## config.mk

```make
export PLATFORM = ihp-sg13g2
export DESIGN_NAME = replay_run_ctrl_flat
export DESIGN_NICKNAME = d
export VERILOG_FILES = /design/src/rtl/replay_run_ctrl_pkg.sv /design/src/rtl/replay_run_ctrl_if.sv /design/src/rtl/replay_exit_arb.sv /design/src/rtl/replay_run_ctrl.sv /design/src/flat_wrapper.sv
export SDC_FILE = /design/constraint.sdc
export NUM_CORES = 1
export LEC_CHECK = 0
export BUFFER_PORTS_ARGS = -buffer_cell sg13g2_buf_1
export CORE_MARGIN = 20
export CORE_UTILIZATION = 30
export DETAILED_ROUTE_END_ITERATION = 7
export SYNTH_ARGS = -nofsm -noshare
export SYNTH_HDL_FRONTEND = slang
export SYNTH_SLANG_ARGS = --single-unit
export TNS_END_PERCENT = 5
```

## constraint.sdc

```tcl
create_clock -name clock -period 3.5 [get_ports clock]
set_clock_uncertainty 0.05 [all_clocks]
set_input_delay 0.7 -clock clock [delete_from_list [all_inputs] [get_ports clock]]
set_output_delay 0.7 -clock clock [all_outputs]
set_load 0.05 [all_outputs]
```

## src/rtl/replay_run_ctrl_pkg.sv

```systemverilog
// Shared types and helpers for the replay run controller.
// The FSM state encoding, index-width helper and timeout status code live here.
package replay_pkg;

    typedef enum logic [2:0] {
        IDLE,
        RST,
        RUN,
        DRAIN,
        DONE
    } state_t;

    localparam int STATUS_TIMEOUT = 0;

    // Index width that never collapses to zero bits for a single channel.
    function automatic int clog2_min1(input int n);
        return (n < 2) ? 1 : $clog2(n);
    endfunction

endpackage

```

## src/rtl/replay_run_ctrl_if.sv

```systemverilog
// Control/result bundle between a replay harness (master) and the run controller (slave).
interface replay_run_ctrl_if
    import replay_pkg::*;
#(
    parameter int CYCLE_W = 64,
    parameter int N_CHAN  = 4,
    parameter int CODE_W  = 8
);
    localparam int IDX_W = clog2_min1(N_CHAN);

    logic                     start;
    logic [CYCLE_W-1:0]       max_cycles;
    logic [CYCLE_W-1:0]       wave_start;
    logic [CYCLE_W-1:0]       wave_end;
    logic [N_CHAN-1:0]        exit_req;
    logic [N_CHAN*CODE_W-1:0] exit_code;
    logic                     done_ack;

    logic                     dut_reset;
    logic [CYCLE_W-1:0]       cycles;
    logic                     wave_en;
    logic                     busy;
    logic                     done;
    logic                     timed_out;
    logic [IDX_W-1:0]         exit_chan;
    logic [CODE_W-1:0]        status;

    modport master (
        output start, max_cycles, wave_start, wave_end, exit_req, exit_code, done_ack,
        input  dut_reset, cycles, wave_en, busy, done, timed_out, exit_chan, status
    );

    modport slave (
        input  start, max_cycles, wave_start, wave_end, exit_req, exit_code, done_ack,
        output dut_reset, cycles, wave_en, busy, done, timed_out, exit_chan, status
    );

endinterface

```

## src/rtl/replay_exit_arb.sv

```systemverilog
// Fixed-priority exit arbiter: the lowest-index asserted request wins and its code is selected.
module replay_exit_arb #(
    parameter int N_CHAN = 4,
    parameter int CODE_W = 8,
    parameter int IDX_W  = 2
) (
    input  logic [N_CHAN-1:0]        req,
    input  logic [N_CHAN*CODE_W-1:0] codes,
    output logic                     any,
    output logic [IDX_W-1:0]         idx,
    output logic [CODE_W-1:0]        code
);

    always_comb begin
        // NOTE: every output gets a default before the loop so no latch is inferred.
        any  = |req;
        idx  = '0;
        code = '0;
        // Scanning downward lets the lowest asserted index overwrite the others.
        for (int i = N_CHAN - 1; i >= 0; i--) begin
            if (req[i]) begin
                idx  = IDX_W'(i);
                code = codes[i*CODE_W +: CODE_W];
            end
        end
    end

endmodule

```

## src/rtl/replay_run_ctrl.sv

```systemverilog
// Run controller for replay/co-simulation: DUT reset sequencing, cycle counting,
// waveform window gating, exit/timeout arbitration, drain and done handshake.
module replay_run_ctrl
    import replay_pkg::*;
#(
    parameter int CYCLE_W      = 64,
    parameter int N_CHAN       = 4,
    parameter int CODE_W       = 8,
    parameter int RESET_CYCLES = 5,
    parameter int DRAIN_CYCLES = 2
) (
    input  logic           clock,
    input  logic           reset,
    replay_run_ctrl_if.slave bus
);

    localparam int IDX_W   = clog2_min1(N_CHAN);
    localparam int CNT_MAX = (RESET_CYCLES > DRAIN_CYCLES) ? RESET_CYCLES : DRAIN_CYCLES;
    localparam int CNT_W   = clog2_min1(CNT_MAX);

    localparam logic [CYCLE_W-1:0] CYC_MAX    = '1;
    localparam logic [CNT_W-1:0]   RST_LOAD   = CNT_W'(RESET_CYCLES - 1);
    localparam logic [CNT_W-1:0]   DRAIN_LOAD = CNT_W'((DRAIN_CYCLES > 0) ? DRAIN_CYCLES - 1 : 0);

    state_t             state, state_d;
    logic [CNT_W-1:0]   cnt, cnt_d;
    logic [CYCLE_W-1:0] cycles_q, cycles_d, cycles_inc;
    logic [CYCLE_W-1:0] max_q, wave_start_q, wave_end_q;
    logic               term, limit_hit;

    logic               arb_any;
    logic [IDX_W-1:0]   arb_idx;
    logic [CODE_W-1:0]  arb_code;

    replay_exit_arb #(
        .N_CHAN (N_CHAN),
        .CODE_W (CODE_W),
        .IDX_W  (IDX_W)
    ) u_arb (
        .req   (bus.exit_req),
        .codes (bus.exit_code),
        .any   (arb_any),
        .idx   (arb_idx),
        .code  (arb_code)
    );

    assign cycles_inc = (cycles_q == CYC_MAX) ? cycles_q : cycles_q + 1'b1;
    // Reaching all-ones ends the run the same way as hitting a programmed limit.
    assign limit_hit  = (cycles_inc == CYC_MAX) ||
                        ((max_q != '0) && (cycles_inc == max_q));

    always_comb begin
        state_d  = state;
        cnt_d    = cnt;
        cycles_d = cycles_q;
        term     = 1'b0;
        unique case (state)
            IDLE: begin
                if (bus.start) begin
                    state_d  = RST;
                    cnt_d    = RST_LOAD;
                    cycles_d = '0;
                end
            end
            RST: begin
                if (cnt == '0) state_d = RUN;
                else           cnt_d   = cnt - 1'b1;
            end
            RUN: begin
                cycles_d = cycles_inc;
                if (arb_any || limit_hit) begin
                    term = 1'b1;
                    if (DRAIN_CYCLES == 0) begin
                        state_d = DONE;
                    end else begin
                        state_d = DRAIN;
                        cnt_d   = DRAIN_LOAD;
                    end
                end
            end
            DRAIN: begin
                if (cnt == '0) state_d = DONE;
                else           cnt_d   = cnt - 1'b1;
            end
            DONE: begin
                if (bus.done_ack) state_d = IDLE;
            end
            default: state_d = IDLE;
        endcase
    end

    assign bus.cycles = cycles_q;

    // Outputs are derived from the next state so they line up with it after the edge.
    always_ff @(posedge clock) begin
        // NOTE: sequential state uses non-blocking assignments so all registers update together.
        if (reset) begin
            state         <= IDLE;
            cnt           <= '0;
            cycles_q      <= '0;
            max_q         <= '0;
            wave_start_q  <= '0;
            wave_end_q    <= '0;
            bus.dut_reset <= 1'b1;
            bus.wave_en   <= 1'b0;
            bus.busy      <= 1'b0;
            bus.done      <= 1'b0;
            bus.timed_out <= 1'b0;
            bus.exit_chan <= '0;
            bus.status    <= '0;
        end else begin
            state    <= state_d;
            cnt      <= cnt_d;
            cycles_q <= cycles_d;

            bus.dut_reset <= !((state_d == RUN) || (state_d == DRAIN));
            bus.busy      <= (state_d != IDLE);
            bus.done      <= (state_d == DONE);
            bus.wave_en   <= ((state_d == RUN) || (state_d == DRAIN)) &&
                             (wave_start_q <= cycles_d) && (cycles_d < wave_end_q);

            if (state == IDLE && bus.start) begin
                max_q         <= bus.max_cycles;
                wave_start_q  <= bus.wave_start;
                wave_end_q    <= bus.wave_end;
                bus.timed_out <= 1'b0;
                bus.exit_chan <= '0;
                bus.status    <= '0;
            end

            if (term) begin
                if (arb_any) begin
                    bus.timed_out <= 1'b0;
                    bus.exit_chan <= arb_idx;
                    bus.status    <= arb_code;
                end else begin
                    bus.timed_out <= 1'b1;
                    bus.exit_chan <= '0;
                    bus.status    <= CODE_W'(STATUS_TIMEOUT);
                end
            end
        end
    end

endmodule

```

## src/flat_wrapper.sv

```systemverilog
// flat-port wrapper written by rule: the top's interface ports become plain ports
module replay_run_ctrl_flat import replay_pkg::*;
#(
    parameter int CYCLE_W      = 64,
    parameter int N_CHAN       = 4,
    parameter int CODE_W       = 8,
    parameter int RESET_CYCLES = 5,
    parameter int DRAIN_CYCLES = 2
)
  (clock, reset, bus_start, bus_max_cycles, bus_wave_start, bus_wave_end, bus_exit_req, bus_exit_code, bus_done_ack, bus_dut_reset, bus_cycles, bus_wave_en, bus_busy, bus_done, bus_timed_out, bus_exit_chan, bus_status);
  replay_run_ctrl_if #(.CYCLE_W(CYCLE_W), .N_CHAN(N_CHAN), .CODE_W(CODE_W)) bus_i ();
  input  logic clock;
  input  logic reset;
  input wire logic [$bits(bus_i.start)-1:0] bus_start;
  input wire logic [$bits(bus_i.max_cycles)-1:0] bus_max_cycles;
  input wire logic [$bits(bus_i.wave_start)-1:0] bus_wave_start;
  input wire logic [$bits(bus_i.wave_end)-1:0] bus_wave_end;
  input wire logic [$bits(bus_i.exit_req)-1:0] bus_exit_req;
  input wire logic [$bits(bus_i.exit_code)-1:0] bus_exit_code;
  input wire logic [$bits(bus_i.done_ack)-1:0] bus_done_ack;
  output wire logic [$bits(bus_i.dut_reset)-1:0] bus_dut_reset;
  output wire logic [$bits(bus_i.cycles)-1:0] bus_cycles;
  output wire logic [$bits(bus_i.wave_en)-1:0] bus_wave_en;
  output wire logic [$bits(bus_i.busy)-1:0] bus_busy;
  output wire logic [$bits(bus_i.done)-1:0] bus_done;
  output wire logic [$bits(bus_i.timed_out)-1:0] bus_timed_out;
  output wire logic [$bits(bus_i.exit_chan)-1:0] bus_exit_chan;
  output wire logic [$bits(bus_i.status)-1:0] bus_status;
  assign bus_i.start = bus_start;
  assign bus_i.max_cycles = bus_max_cycles;
  assign bus_i.wave_start = bus_wave_start;
  assign bus_i.wave_end = bus_wave_end;
  assign bus_i.exit_req = bus_exit_req;
  assign bus_i.exit_code = bus_exit_code;
  assign bus_i.done_ack = bus_done_ack;
  assign bus_dut_reset = bus_i.dut_reset;
  assign bus_cycles = bus_i.cycles;
  assign bus_wave_en = bus_i.wave_en;
  assign bus_busy = bus_i.busy;
  assign bus_done = bus_i.done;
  assign bus_timed_out = bus_i.timed_out;
  assign bus_exit_chan = bus_i.exit_chan;
  assign bus_status = bus_i.status;
  replay_run_ctrl #(.CYCLE_W(CYCLE_W), .N_CHAN(N_CHAN), .CODE_W(CODE_W), .RESET_CYCLES(RESET_CYCLES), .DRAIN_CYCLES(DRAIN_CYCLES)) u_core (.clock(clock), .reset(reset), .bus(bus_i));
endmodule
```

==> Word-level counts from Yosys, hierarchy flattened <==
Index checks and enable logic that the tools add are counted.
{ "totals": {"regBits": 277, "in_bits": 232, "output_inout_bits": 79, "elab_cells": 79} }
{ "op_classes": {"addsub": 2, "n_lt_le_gt_ge": 2, "eq_ne": 13, "mux": 32, "n_reduce_logical": 17} }
{ "op_table": {"columns": ["op", "count"], "rows": [
  ["64-bit == test (second input constant)", 2],
  ["64-bit 2-to-1 mux", 2],
  ["64-bit case mux with 2 select lines", 1],
  ["64-bit by 1-bit adder with 64-bit output (second input constant)", 1],
  ["64-bit == test", 1],
  ["64-bit <= comparator", 1],
  ["64-bit < comparator", 1],
  ["64-bit nonzero test", 1],
  ["8-bit 2-to-1 mux", 7],
  ["3-bit 2-to-1 mux", 8],
  ["3-bit case mux with 5 select lines", 1],
  ["2-bit 2-to-1 mux", 7],
  ["3-bit by 2-bit == test with 1-bit output (second input constant)", 4],
  ["3-bit case mux with 3 select lines", 1],
  ["3-bit == test (second input constant)", 2],
  ["3-bit zero test", 2],
  ["3-bit nonzero test", 2],
  ["1-bit 2-to-1 mux", 5],
  ["1-bit logical AND", 4],
  ["2-bit inequality test (second input constant)", 2],
  ["4-bit AND reduction", 1],
  ["4-bit OR reduction", 1],
  ["3-bit by 1-bit == test with 1-bit output (second input constant)", 1],
  ["1-bit logical OR", 3],
  ["5 further kinds", 5]
]} }

==> Longest topological paths before layout <==
Gate-level depths: netlist of the first run.
{ "depth": {"depth_word": 12, "depth_mapped": 21, "depth_no_buf": 13} }

==> Hierarchy <==
Synthesis of the first run repeated with hierarchy kept, for this count alone.
{ "unflattened": {"cells_unflattened": 2826, "hier_area_um2": 37795.3} }
{ "modules_own_cells": {"columns": ["module", "instances", "cells_each", "area_per_inst_um2", "seq_area_each_um2"], "rows": [
  ["replay_run_ctrl", 1, 2784, 37345.6, 13520.9],
  ["replay_exit_arb", 1, 42, 449.7, 0.0]
]} }

==> Worst setup path before layout of the first run <==
Ideal clock, no wire load.
{ "synth_timing": {"path_kind": "register to register", "startpoint": "reg u_core.cycles_q[13], in the netlist u_core.bus.cycles[13]", "endpoint": "reg u_core.bus.wave_en (netlist name)", "setup_ns": 0.120, "arrival_time_ns": 2.587, "required_time_ns": 3.330, "slack_ns": 0.743, "stages_incl_launch_ff": 20, "path_buffers": 6, "period_less_slack_ns": 2.757, "path_cell_list": "dfrbpq_1 > buf_8 > nand4_1 > buf_4 > nor4_2 > buf_4 > nand3_1 > buf_4 > buf_4 > nor3_2 > mux2_1 > a22oi_1 > buf_4 > xnor2_1 > nor4_1 > nand4_1 > nor4_2 > nand4_1 > o21ai_1 > and4_1"} }
{ "synth_between": {"elab_chain_cells": 12, "elab_cells_between_ends": 19, "cone_classes": "add/sub: 1; order compare: 2; eq/ne: 5; mux: 5; reduce/logical: 6"} }
{ "synth_rtl": {"columns": ["item", "line", "text"], "rows": [
  ["from (decl)", "replay_run_ctrl.sv:27", "logic [CYCLE_W-1:0] cycles_q, cycles_d, cycles_inc;"],
  ["from (signal assigned)", "replay_run_ctrl.sv:114", "cycles_q <= cycles_d;"],
  ["branches (longest 11 deep; another with 64-bit by 1-bit adder with 64-bit output)", null, null],
  ["1-bit logical AND *", "replay_run_ctrl.sv:120", "(wave_start_q <= cycles_d) && (cycles_d < wave_end_q);"]
]} }
Every way passes the cells marked *.
A chain may end at the register's enable or synchronous reset.

==> Worst setup path in the final report of the first run <==
{ "layout_timing": {"startpoint": "reg u_core.cycles_q[18], in the netlist u_core.bus.cycles[18]", "endpoint": "reg u_core.bus.wave_en (netlist name)"} }
{ "layout_between": {"elab_chain_cells": 12, "elab_cells_between_ends": 19, "cone_classes": "add/sub: 1; order compare: 2; eq/ne: 5; mux: 5; reduce/logical: 6"} }
{ "layout_rtl": {"columns": ["item", "line"], "rows": [
  ["branches (longest 11 deep; another with 64-bit by 1-bit adder with 64-bit output)", null],
  ["1-bit logical AND *", "replay_run_ctrl.sv:120"]
]} }
Marked as above.

==> run_summary.xml, run 1 <==
<?xml version="1.0" encoding="UTF-8"?>
<metrics>
  <group name="synthesis">
    <metric name="synth.yosys.seq_area_share" unit="%">35.1</metric>
    <metric name="largest_family_of_logic_cells_by_synthesized_area" unit="">simple AND/OR/NAND/NOR gates</metric>
    <metric name="post_synthesis_share_of_cell_area_spent_on_xor_and_xnor_gates" unit="%">5.58</metric>
    <metric name="ys_ff_latch" unit="">276</metric>
    <metric name="synth.area.top_cells" unit="">dfrbpq_1, nand2_1, a21oi_1</metric>
    <metric name="synth_commonest_cells" unit="">nand2_1, a21oi_1, dfrbpq_1</metric>
    <metric name="synth.yosys.warnings" unit="">1</metric>
    <metric name="compound_gate_portion_of_the_synthesized_area" unit="%">16.0</metric>
    <metric name="synth_cell_types" unit="">36</metric>
    <metric name="dominantRegCellSynth" unit="">dfrbpq_1</metric>
    <metric name="synth.most_common_cell" unit="">nand2_1</metric>
    <metric name="postSynthCellCount" unit="">2909</metric>
    <metric name="yosysTopAreaCell" unit="">dfrbpq_1</metric>
    <metric name="synthMuxAreaShare" unit="%">0.424</metric>
    <metric name="mean_instance_size_in_the_synthesized_netlist" unit="um2">13.2</metric>
    <metric name="yosys.area.top_type_share" unit="%">35.1</metric>
    <metric name="post_synth_and_or_nand_nor_area_fraction" unit="%">31.5</metric>
    <metric name="synth.cell_area" unit="mm2">0.0385</metric>
  </group>
  <group name="layout">
    <metric name="flow.area_growth_from_synthesis" unit="%">13.8</metric>
    <metric name="drive_above_1_share" unit="%">3.54</metric>
    <metric name="fin_cells" unit="">3506</metric>
    <metric name="ff_latch_area" unit="mm2">0.0135</metric>
    <metric name="antenna_cells_inserted" unit="">0</metric>
    <metric name="nets" unit="">3734</metric>
    <metric name="combined_area_of_the_multi_input_logic_cells" unit="mm2">0.0207</metric>
    <metric name="fillers" unit="">8556</metric>
  </group>
  <group name="placed_design">
    <metric name="globalplace.congestion" unit="">0.587</metric>
    <metric name="io_buffer_count" unit="">310</metric>
    <metric name="hpwlAfterDp" unit="mm">101</metric>
    <metric name="numPlacedInstances" unit="">3429</metric>
    <metric name="preCtsSetupSlack" unit="ns">-0.00308</metric>
  </group>
  <group name="routing">
    <metric name="drt_iter0_markers" unit="">1698</metric>
    <metric name="routed-via-count" unit="">22400</metric>
    <metric name="metal4WireLength" unit="mm">8.46</metric>
    <metric name="drt_total_wl" unit="mm">119</metric>
    <metric name="dr.pass1.iters" unit="">5</metric>
    <metric name="wl_per_cell" unit="um">33.8</metric>
    <metric name="drcViolationCount" unit="">0</metric>
    <metric name="wl_metal3" unit="mm">56.6</metric>
    <metric name="route.detailed.vias_per_inst" unit="">6.39</metric>
    <metric name="ant_nets" unit="">0</metric>
    <metric name="top_layer_used" unit="">Metal5</metric>
    <metric name="metal2Wirelength" unit="mm">53.2</metric>
  </group>
  <group name="critical_path">
    <metric name="startpoint" unit="">u_core.bus.cycles[18]</metric>
    <metric name="critPathRequiredTime" unit="ns">3.62</metric>
    <metric name="crit_end" unit="">u_core.bus.wave_en</metric>
    <metric name="cp_max_fo" unit="">8</metric>
    <metric name="critPathLaunchType" unit="">register</metric>
    <metric name="rr_worst_depth" unit="">15</metric>
    <metric name="reg2reg_from" unit="">u_core.bus.cycles[18]</metric>
    <metric name="r2r_setup_slack" unit="ns">0.16</metric>
    <metric name="rr_endpoint" unit="">u_core.bus.wave_en</metric>
    <metric name="path_class" unit="">reg -&gt; reg</metric>
    <metric name="critical_path_arrival" unit="ns">3.46</metric>
    <metric name="critPathCaptureType" unit="">register</metric>
  </group>
  <group name="min_path">
    <metric name="worstHoldPathCells" unit="">2</metric>
    <metric name="hp-class" unit="">reg -&gt; reg</metric>
  </group>
  <group name="sta">
    <metric name="drv_fanout" unit="">0</metric>
    <metric name="tns" unit="ns">0</metric>
    <metric name="fmax" unit="MHz">299</metric>
    <metric name="post-route-min-period" unit="ns">3.34</metric>
    <metric name="final_critical_path_setup_slack" unit="ns">0.156</metric>
    <metric name="slew_headroom" unit="%">82.9</metric>
    <metric name="timing_hold_violations_final" unit="">0</metric>
    <metric name="final_max_slew_viol_count" unit="">0</metric>
    <metric name="report.final.setup_viol" unit="">0</metric>
    <metric name="timing_worst_slew_pin_value" unit="ns">0.428</metric>
    <metric name="post-route-period-util" unit="%">95.5</metric>
  </group>
  <group name="global_routing">
    <metric name="grt_max_degree" unit="">9</metric>
    <metric name="grt_usage" unit="%">9.47</metric>
    <metric name="overflow" unit="">0</metric>
    <metric name="grt_antenna_before_repair" unit="">1</metric>
    <metric name="grt_pass1_wl" unit="mm">170</metric>
    <metric name="first_global_vias" unit="">22000</metric>
  </group>
  <group name="clocking">
    <metric name="htree_levels" unit="">3</metric>
    <metric name="path_clk_slew" unit="ns">0.03</metric>
    <metric name="clock_tree_from_tritoncts" unit="">built</metric>
    <metric name="clock_path_buffers" unit="">3</metric>
    <metric name="cts.root.buffer_cell" unit="">buf_16</metric>
    <metric name="clkSinkCount" unit="">276</metric>
    <metric name="worstSkewPairLatency" unit="ns">0.29</metric>
    <metric name="cts-buffers-inserted" unit="">44</metric>
  </group>
  <group name="die">
    <metric name="n_tap_cell" unit="">0</metric>
    <metric name="chipWidth" unit="um">398</metric>
    <metric name="floorplan.core_area" unit="mm2">0.127</metric>
    <metric name="boundaryPins" unit="">311</metric>
    <metric name="die_y" unit="um">398</metric>
    <metric name="std_cell_rows" unit="">94</metric>
    <metric name="start_util" unit="%">30.3</metric>
    <metric name="dieArea" unit="mm2">0.159</metric>
  </group>
  <group name="power_and_ir_drop">
    <metric name="max-vdd-ir-drop" unit="mV">8.24</metric>
    <metric name="total_leakage_power" unit="nW">5330</metric>
    <metric name="fin_total_pwr" unit="W">0.0107</metric>
    <metric name="power.density" unit="mW/mm2">244</metric>
  </group>
  <group name="flow_run">
    <metric name="max-cap-violations" unit="">0</metric>
  </group>
  <group name="status">
    <metric name="status" unit="">finished, final reports clean</metric>
  </group>
</metrics>
==> cell type report <==
cell class | instances | share of cell area (%)
multi-input cells | 2153 | 47.2
flip-flops and latches | 276 | 30.9
inverters | 91 | 1.13
clock buffers | 49 | 5.08
clock inverters | 1 | 0.0249
tie cells | 276 | 4.57
repair buffers | 660 | 11.1
==> worst min-delay path by stage <==
| stage | start | to | slack (ns) |
|---|---|---|---|
| 2_1_floorplan | u_core.max_q[42] | u_core.max_q[42] | 0.23 |
| 3_3_place_gp | u_core.bus.timed_out | u_core.bus.timed_out | 0.23 |
| 4_1_cts | u_core.bus.exit_chan[1] | u_core.bus.exit_chan[1] | 0.24 |
| 5_1_grt | u_core.bus.exit_chan[1] | u_core.bus.exit_chan[1] | 0.26 |
| 3_5_place_dp | u_core.bus.exit_chan[1] | u_core.bus.exit_chan[1] | 0.23 |
| 6_report | u_core.bus.exit_chan[0] | u_core.bus.exit_chan[0] | 0.23 |
==> registers in the layout, indices dropped and copies added, names as in the netlist <==
signal / flops
u_core.bus.dut_reset: 1
u_core.bus.exit_chan: 2
u_core.max_q: 64
u_core.bus.cycles: 64
u_core.bus.wave_en: 1
u_core.bus.status: 8
u_core.bus.busy: 1
u_core.wave_end_q: 64
u_core.cnt: 3
u_core.bus.timed_out: 1
u_core.wave_start_q: 64
u_core.state: 3
==> stage by stage <==
step	cell area (um2)	hold WS (ns)	util (%)
after floorplan	40500	0.228	-
after global placement	41300	0.233	32.5
after detailed placement	41300	0.232	32.5
after CTS	43500	0.240	34.2
after global routing	43800	0.256	34.5
final	43800	0.235	34.5
==> cells by family (layout without fill, tap and decap cells) <==
kind of cell	after synthesis	in the layout
simple gates	1372	1372
xor+xnor	148	148
flops	276	276
buf+inv	479	801
other cells	1	276
mux	9	9
compound gates	624	624
==> critical path: stages (launching register included) <==
cell	delay (ns)
dfrbpq_1	0.28
nand4_1	0.27
or2_1	0.25
buf_1	0.15
buf_1	0.15
nor4_1	0.36
mux2_1	0.24
o21ai_1	0.25
or2_1	0.15
and4_1	0.16
nand4_1	0.27
nor2_1	0.19
a221oi_1	0.15
nor2b_1	0.10
o21ai_1	0.09
and4_1	0.12
==> metal layers <==
layer,global-route usage [%],vias to the layer above
Metal1,-,11000
Metal2,21.5,10300
Metal3,16.4,1039
Metal4,0.514,35
Metal5,0,-
==> what timing repair did <==
item | CTS | global route
hold buffers | 0 | 0
resized for setup | 0 | 7
hold endpoints to repair | 0 | 0
setup buffers | 0 | 27
endpoints found under the setup margin | 0 | 16
==> where the power goes <==
| part | switching, W | total, W | internal, W |
|---|---|---|---|
| Clock | 0.00105 | 0.00309 | 0.00204 |
| Combinational | 0.00153 | 0.00238 | 0.000851 |
| Sequential | 0.000352 | 0.00524 | 0.00488 |
| Total | 0.00293 | 0.0107 | 0.00777 |
==> layout by cell type (no fill, tap or decap), types with 22 or more instances in the layout <==
cell type,n
tiehi,276
and4_1,27
nor3_1,90
nor2_1,169
dfrbpq_1,276
o21ai_1,177
nor2b_1,26
nand2_1,543
xnor2_1,100
xor2_1,48
nand3_1,120
buf_1,632
a21oi_1,304
or2_1,31
inv_1,91
buf_16,49
and3_1,25
nand2b_1,44
nor4_1,58
buf_2,22
and2_1,78
a22oi_1,63
nand4_1,79
a221oi_1,51
a21o_1,27
Power figures use the tool's default switching activity.
==> inputs of run 2 (changes only) <==
GPL_TIMING_DRIVEN = 1   (was not set)
SYNTH_HIERARCHICAL = 1   (was not set)
==> run_summary.xml, run 2 <==
<?xml version="1.0" encoding="UTF-8"?>
<metrics>
  <group name="layout">
    <metric name="leading_cell_types_in_the_layout_fill_and_taps_excluded" unit="">buf_1, nand2_1, a21oi_1, dfrbpq_1, tiehi</metric>
    <metric name="nets" unit="">3658</metric>
    <metric name="drive_above_1_share" unit="%">3.62</metric>
    <metric name="fillers" unit="">8340</metric>
    <metric name="mostFrequentLayoutCell" unit="">buf_1</metric>
    <metric name="antenna_cells_inserted" unit="">0</metric>
    <metric name="final_core_util" unit="%">34.7</metric>
    <metric name="flow.area_growth_from_synthesis" unit="%">14.4</metric>
  </group>
  <group name="critical_path">
    <metric name="rr_endpoint" unit="">u_core/bus.wave_en</metric>
    <metric name="critPathRequiredTime" unit="ns">3.62</metric>
    <metric name="critPathCaptureType" unit="">register</metric>
    <metric name="rr_worst_depth" unit="">15</metric>
    <metric name="reg2reg_from" unit="">u_core/bus.cycles[21]</metric>
    <metric name="cp_top_family" unit="">simple AND/OR/NAND/NOR gates</metric>
    <metric name="cp_max_fo" unit="">7</metric>
    <metric name="critPathLaunchType" unit="">register</metric>
    <metric name="critical_path_buf_inv_count" unit="">2</metric>
    <metric name="critical_path_arrival" unit="ns">3.49</metric>
    <metric name="slowest_delay" unit="ns">0.46</metric>
    <metric name="path_class" unit="">reg -&gt; reg</metric>
    <metric name="cp_slowest_cell" unit="">o21ai_1</metric>
    <metric name="cp_cell_sequence" unit="">nand4_1, buf_1, or3_1, nor4_2, buf_1, and3_1, a22oi_1, a21oi_1, a221oi_1, or4_1, o21ai_1, a221oi_1, nand4_1, nand3_1, and4_1</metric>
    <metric name="r2r_setup_slack" unit="ns">0.13</metric>
  </group>
  <group name="die">
    <metric name="die_y" unit="um">395</metric>
    <metric name="floorplan.core_area" unit="mm2">0.125</metric>
    <metric name="dieArea" unit="mm2">0.156</metric>
    <metric name="boundaryPins" unit="">311</metric>
    <metric name="std_cell_rows" unit="">93</metric>
    <metric name="start_util" unit="%">30.3</metric>
    <metric name="n_tap_cell" unit="">0</metric>
    <metric name="chipWidth" unit="um">395</metric>
  </group>
  <group name="sta">
    <metric name="slew_headroom" unit="%">77.1</metric>
    <metric name="drv_fanout" unit="">0</metric>
    <metric name="post-route-period-util" unit="%">96.4</metric>
    <metric name="timing_worst_slew_pin_value" unit="ns">0.574</metric>
    <metric name="timing_hold_violations_final" unit="">0</metric>
    <metric name="fmax" unit="MHz">296</metric>
    <metric name="post-route-min-period" unit="ns">3.37</metric>
    <metric name="final_max_slew_viol_count" unit="">0</metric>
    <metric name="report.final.setup_viol" unit="">0</metric>
  </group>
  <group name="min_path">
    <metric name="hold-path-endpoint" unit="">u_core/wave_end_q[40]</metric>
    <metric name="worstHoldPathCells" unit="">2</metric>
    <metric name="hp-class" unit="">reg -&gt; reg</metric>
    <metric name="worst_hold_path_startpoint" unit="">u_core/wave_end_q[40]</metric>
  </group>
  <group name="synthesis">
    <metric name="synth.yosys.seq_area_share" unit="%">35.8</metric>
    <metric name="yosys.area.top_type_share" unit="%">35.8</metric>
    <metric name="synth.yosys.warnings" unit="">5</metric>
    <metric name="dominantRegCellSynth" unit="">dfrbpq_1</metric>
    <metric name="synth.area.top_cells" unit="">dfrbpq_1, nand2_1, a21oi_1</metric>
    <metric name="synth.cell_area" unit="mm2">0.0378</metric>
    <metric name="synth.most_common_cell" unit="">nand2_1</metric>
    <metric name="ys_ff_latch" unit="">276</metric>
    <metric name="postSynthCellCount" unit="">2826</metric>
    <metric name="yosysTopAreaCell" unit="">dfrbpq_1</metric>
    <metric name="synth_cell_types" unit="">39</metric>
    <metric name="mean_instance_size_in_the_synthesized_netlist" unit="um2">13.4</metric>
    <metric name="synth_commonest_cells" unit="">nand2_1, a21oi_1, dfrbpq_1</metric>
  </group>
  <group name="global_routing">
    <metric name="grt_max_degree" unit="">9</metric>
    <metric name="grt_usage" unit="%">9.38</metric>
    <metric name="overflow" unit="">0</metric>
    <metric name="grt_pass1_wl" unit="mm">165</metric>
    <metric name="first_global_vias" unit="">21400</metric>
    <metric name="grt_antenna_before_repair" unit="">0</metric>
  </group>
  <group name="power_and_ir_drop">
    <metric name="total_leakage_power" unit="nW">5220</metric>
    <metric name="fin_total_pwr" unit="W">0.00921</metric>
    <metric name="power.density" unit="mW/mm2">213</metric>
    <metric name="max-vdd-ir-drop" unit="mV">8.91</metric>
  </group>
  <group name="flow_run">
    <metric name="max-cap-violations" unit="">0</metric>
  </group>
  <group name="clocking">
    <metric name="path_clk_slew" unit="ns">0.03</metric>
    <metric name="clock_tree_from_tritoncts" unit="">built</metric>
    <metric name="worstSkewPairLatency" unit="ns">0.28</metric>
    <metric name="cts-buffers-inserted" unit="">44</metric>
    <metric name="clkSinkCount" unit="">276</metric>
    <metric name="cts_hold_buf" unit="">0</metric>
    <metric name="cts.root.buffer_cell" unit="">buf_16</metric>
    <metric name="clock_path_buffers" unit="">3</metric>
    <metric name="htree_levels" unit="">3</metric>
  </group>
  <group name="status">
    <metric name="status" unit="">finished, final reports clean</metric>
  </group>
  <group name="placed_design">
    <metric name="hpwlAfterDp" unit="mm">97.4</metric>
    <metric name="io_buffer_count" unit="">310</metric>
    <metric name="globalplace.congestion" unit="">0.574</metric>
  </group>
  <group name="routing">
    <metric name="drt_total_wl" unit="mm">115</metric>
    <metric name="ant_nets" unit="">0</metric>
    <metric name="route.detailed.vias_per_inst" unit="">6.42</metric>
    <metric name="drcViolationCount" unit="">0</metric>
    <metric name="dr.pass1.iters" unit="">5</metric>
    <metric name="wl_per_cell" unit="um">33.6</metric>
    <metric name="drt_iter0_markers" unit="">1793</metric>
    <metric name="routed-via-count" unit="">22000</metric>
  </group>
</metrics>
[run 2: cell count changes in the layout (fill, tap and decap cells not counted), sizes merged, moves of 10 or more]
cell,change
nor4,-10
o21ai,-25
nor2b,+11
nand2,-24
a21oi,+29
nor2,+22
nor3,-24
buf,-27
a221oi,+18
nand3,-27
and2,-21
or2,+12
[run 2: cells by family (layout without fill, tap and decap cells)]
family / Yosys count / in the layout / synth area share [%]
other cells: 1 / 276 / 0.0192
mux: 7 / 7 / 0.336
buf+inv: 444 / 773 / 10.6
flops: 276 / 276 / 35.8
simple gates: 1311 / 1311 / 30.8
compound gates: 645 / 645 / 17.1
xor+xnor: 142 / 142 / 5.45
[run 2: worst max path at each step]
stage                                     start            endpoint  slack, ns  depth (start not counted)
after global routing      u_core/bus.cycles[32]  u_core/bus.wave_en     -0.004                         18
after floorplan           u_core/bus.cycles[23]       u_core/cnt[2]       0.68                         20
after CTS                 u_core/bus.cycles[32]  u_core/bus.wave_en       0.06                         16
after detailed placement  u_core/bus.cycles[32]  u_core/bus.wave_en    -0.0007                         16
after global placement    u_core/bus.cycles[32]  u_core/bus.wave_en       0.04                         16
final                     u_core/bus.cycles[21]  u_core/bus.wave_en       0.13                         15
[run 2: worst min-delay path: stages (launching register included)]
cell and delay, ns:
dfrbpq_1 0.18, nand2_1 0.04, a21oi_1 0.05
[run 2: power breakdown]
group	switching, W	internal, W
Sequential	0.000196	0.00460
Clock	0.00103	0.00204
Combinational	0.000847	0.000489
Total	0.00208	0.00712
[run 2: metal layers]
| layer | share of wire (%) | routed length [um] | up-vias | GRT usage [%] |
|---|---|---|---|---|
| Metal4 | 6.3 | 7270 | 67 | 0.362 |
| Metal3 | 46 | 53200 | 1037 | 15.7 |
| Metal2 | 47 | 53900 | 10200 | 21.8 |
| Metal5 | 0.82 | 947 | - | 0.191 |
| Metal1 | - | - | 10800 | - |
[run 2: repair_timing]
item / CTS / global route
endpoints found under the setup margin: 1 / 10
pin swaps: 0 / 11
setup buffers: 0 / 21
endpoints found under the hold margin: 0 / 0
gates resized for setup: 1 / 6
[run 2: area by class of cell]
class,count,area (um2),share of cell area [%]
multi-input combinational,2105,20300,46.9
sequential,276,13500,31.3
timing repair buffer,633,4710,10.9
clock buffer,49,2220,5.14
tie,276,2000,4.63
inverter,90,490,1.13
clock inverter,1,10.9,0.0252
[run 2: metrics by stage]
step / instance area (um2) / hold WS (ns) / setup TNS [ns] / cells / worst slack (ns)
floorplan: 39800 / 0.228 / 0 / 3101 / 0.676
global placement: 40800 / 0.240 / 0 / 3359 / 0.0401
detailed placement: 40800 / 0.245 / -0.000682 / 3359 / -0.000682
CTS: 43000 / 0.252 / 0 / 3409 / 0.0559
global route: 43200 / 0.268 / -0.00423 / 3430 / -0.00423
finish: 43200 / 0.249 / 0 / 3430 / 0.127
==> inputs of run 3 (changes only) <==
CTS_BUF_LIST = sg13g2_buf_2 sg13g2_buf_4 sg13g2_buf_8   (was not set)
SLEW_MARGIN = 30   (was not set)
SYNTH_HIERARCHICAL = not set   (was 1)
==> run_summary.xml, run 3 (synthesis results as in run 1) <==
<?xml version="1.0" encoding="UTF-8"?>
<metrics>
  <group name="global_routing">
    <metric name="grt_usage" unit="%">9.46</metric>
    <metric name="grt_max_degree" unit="">9</metric>
    <metric name="overflow" unit="">0</metric>
    <metric name="first_global_vias" unit="">22100</metric>
    <metric name="grt_pass1_wl" unit="mm">170</metric>
    <metric name="grt_antenna_before_repair" unit="">1</metric>
  </group>
  <group name="sta">
    <metric name="timing_hold_violations_final" unit="">0</metric>
    <metric name="tns" unit="ns">0</metric>
    <metric name="post-route-min-period" unit="ns">3.39</metric>
    <metric name="fmax" unit="MHz">295</metric>
    <metric name="grt_setup_unrepaired" unit="">yes</metric>
    <metric name="final.hold.worst_slack" unit="ns">0.237</metric>
    <metric name="post-route-period-util" unit="%">96.8</metric>
    <metric name="report.final.setup_viol" unit="">0</metric>
    <metric name="drv_fanout" unit="">0</metric>
    <metric name="slew_headroom" unit="%">76.9</metric>
    <metric name="final_max_slew_viol_count" unit="">0</metric>
    <metric name="timing_worst_slew_pin_value" unit="ns">0.579</metric>
  </group>
  <group name="critical_path">
    <metric name="rr_worst_depth" unit="">15</metric>
    <metric name="reg2reg_from" unit="">u_core.bus.cycles[18]</metric>
    <metric name="r2r_setup_slack" unit="ns">0.11</metric>
    <metric name="critical_path_arrival" unit="ns">3.54</metric>
    <metric name="critPathCaptureType" unit="">register</metric>
    <metric name="cp_max_fo" unit="">8</metric>
    <metric name="path_class" unit="">reg -&gt; reg</metric>
    <metric name="cp_slowest_cell" unit="">a221oi_1</metric>
    <metric name="critPathRequiredTime" unit="ns">3.65</metric>
    <metric name="cp_cell_sequence" unit="">nand4_1, or2_1, buf_1, buf_1, nor2_1, nand3_1, a221oi_1, xnor2_1, and4_1, nand4_1, nor2_1, a221oi_1, nor2b_1, o21ai_1, and4_1</metric>
    <metric name="slowest_delay" unit="ns">0.49</metric>
    <metric name="critPathLaunchType" unit="">register</metric>
    <metric name="rr_endpoint" unit="">u_core.bus.wave_en</metric>
  </group>
  <group name="die">
    <metric name="start_util" unit="%">30.3</metric>
    <metric name="n_tap_cell" unit="">0</metric>
    <metric name="std_cell_rows" unit="">94</metric>
    <metric name="die_y" unit="um">398</metric>
    <metric name="boundaryPins" unit="">311</metric>
    <metric name="dieArea" unit="mm2">0.159</metric>
    <metric name="floorplan.core_area" unit="mm2">0.127</metric>
    <metric name="chipWidth" unit="um">398</metric>
  </group>
  <group name="placed_design">
    <metric name="globalplace.congestion" unit="">0.587</metric>
    <metric name="hpwlAfterDp" unit="mm">101</metric>
    <metric name="io_buffer_count" unit="">310</metric>
  </group>
  <group name="clocking">
    <metric name="cts_hold_buf" unit="">0</metric>
    <metric name="clkSinkCount" unit="">276</metric>
    <metric name="cts.root.buffer_cell" unit="">buf_8</metric>
    <metric name="worstSkewPairLatency" unit="ns">0.32</metric>
    <metric name="htree_levels" unit="">3</metric>
    <metric name="clock_path_buffers" unit="">3</metric>
    <metric name="clock_tree_from_tritoncts" unit="">built</metric>
    <metric name="path_clk_slew" unit="ns">0.04</metric>
    <metric name="cts-buffers-inserted" unit="">44</metric>
  </group>
  <group name="routing">
    <metric name="dr.pass1.iters" unit="">5</metric>
    <metric name="drt_total_wl" unit="mm">119</metric>
    <metric name="ant_nets" unit="">0</metric>
    <metric name="wl_per_cell" unit="um">33.9</metric>
    <metric name="routed-via-count" unit="">22400</metric>
    <metric name="drcViolationCount" unit="">0</metric>
    <metric name="route.detailed.vias_per_inst" unit="">6.39</metric>
    <metric name="drt_iter0_markers" unit="">1806</metric>
  </group>
  <group name="layout">
    <metric name="fillers" unit="">8654</metric>
    <metric name="antenna_cells_inserted" unit="">0</metric>
    <metric name="drive_above_1_share" unit="%">3.40</metric>
    <metric name="leading_cell_types_in_the_layout_fill_and_taps_excluded" unit="">buf_1, nand2_1, a21oi_1, dfrbpq_1, tiehi</metric>
    <metric name="final_core_util" unit="%">33.6</metric>
    <metric name="mostFrequentLayoutCell" unit="">buf_1</metric>
    <metric name="nets" unit="">3725</metric>
    <metric name="flow.area_growth_from_synthesis" unit="%">10.8</metric>
  </group>
  <group name="power_and_ir_drop">
    <metric name="switchingPower" unit="W">0.00277</metric>
    <metric name="combinational_cell_fraction_of_total_power" unit="%">25.0</metric>
    <metric name="total_leakage_power" unit="nW">5360</metric>
    <metric name="power.switching_fraction" unit="%">29.0</metric>
    <metric name="intPower" unit="W">0.00676</metric>
    <metric name="max-vdd-ir-drop" unit="mV">4.45</metric>
    <metric name="power.sequential.fraction" unit="%">54.8</metric>
    <metric name="clock_share_of_power" unit="%">20.2</metric>
    <metric name="power.density" unit="mW/mm2">223</metric>
  </group>
  <group name="min_path">
    <metric name="worstHoldPathCells" unit="">2</metric>
    <metric name="hp-class" unit="">reg -&gt; reg</metric>
    <metric name="worst_hold_path_startpoint" unit="">u_core.bus.exit_chan[0]</metric>
    <metric name="hold-path-endpoint" unit="">u_core.bus.exit_chan[0]</metric>
  </group>
  <group name="status">
    <metric name="status" unit="">finished, final reports clean</metric>
  </group>
  <group name="flow_run">
    <metric name="max-cap-violations" unit="">0</metric>
  </group>
</metrics>
-- run 3: cell types whose count changed in the layout (fill, tap and decap cells not counted), sizes merged, moves of 10 or more --
cell	delta
a21oi	-29
buf	+18
nor2	-22
nor3	+24
and2	+21
nand2	+24
a221oi	-18
nor4	+10
o21ai	+25
nor2b	-11
nand3	+27
or2	-12
-- run 3: worst max path at each step --
stage                    endpoint  slack, ns  depth (start not counted)             startpoint
2_1_floorplan  u_core.bus.wave_en       0.74                         19  u_core.bus.cycles[13]
3_3_place_gp   u_core.bus.wave_en       0.12                         16              bus_start
3_5_place_dp   u_core.bus.wave_en     -0.003                         16              bus_start
4_1_cts        u_core.bus.wave_en      0.004                         16  u_core.bus.cycles[31]
5_1_grt        u_core.bus.wave_en     -0.008                         15  u_core.bus.cycles[18]
6_report       u_core.bus.wave_en       0.11                         15  u_core.bus.cycles[18]
-- run 3: timing repair --
action / 4_1_cts / 5_1_grt
setup endpoints to repair: 0 / 16
resized for setup: 0 / 5
setup buffers: 0 / 18
-- run 3: critical path: cells and delay by family, from the launching register on --
family | cells | cell delay (ns)
AND/OR/NAND/NOR | 9 | 1.72
AO/OA/AOI/OAI | 3 | 0.72
XOR/XNOR | 1 | 0.19
buffers and inverters | 2 | 0.30
flip-flops | 1 | 0.29
-- run 3: layout make-up --
| type | instances | area (um2) | share of cell area, % |
|---|---|---|---|
| multi-input combinational | 2153 | 20600 | 48.4 |
| sequential | 276 | 13500 | 31.7 |
| timing repair buffer | 651 | 4810 | 11.3 |
| tie | 276 | 2000 | 4.70 |
| clock buffer | 49 | 1160 | 2.71 |
| inverter | 91 | 495 | 1.16 |
| clock inverter | 3 | 18.1 | 0.0425 |
-- run 3: per-layer routing --
layer / wire (um) / track usage [%] / vias up
Metal1: - / - / 11000
Metal2: 53300 / 21.4 / 10300
Metal3: 56700 / 16.4 / 1026
Metal4: 8400 / 0.538 / 25
Metal5: 182 / 0.00640 / -
-- run 3: power by group through the flow --
stage	Sequential, W	Combinational, W	Clock, W
after floorplan	0.00509	0.00169	0
after global placement	0.00526	0.00231	0
after detailed placement	0.00528	0.00233	0
after CTS	0.00523	0.00235	0.00195
after global routing	0.00527	0.00264	0.00207
final	0.00522	0.00238	0.00192
-- run 3: per-stage QoR --
stage	setup WS, ns	instances	total power (W)	area, um2
after floorplan	0.743	3184	0.00678	40500
after global placement	0.115	3429	0.00758	41300
after detailed placement	-0.00308	3429	0.00761	41300
after CTS	0.00378	3481	0.00952	42500
after global routing	-0.00836	3499	0.00998	42600
final	0.112	3499	0.00953	42600
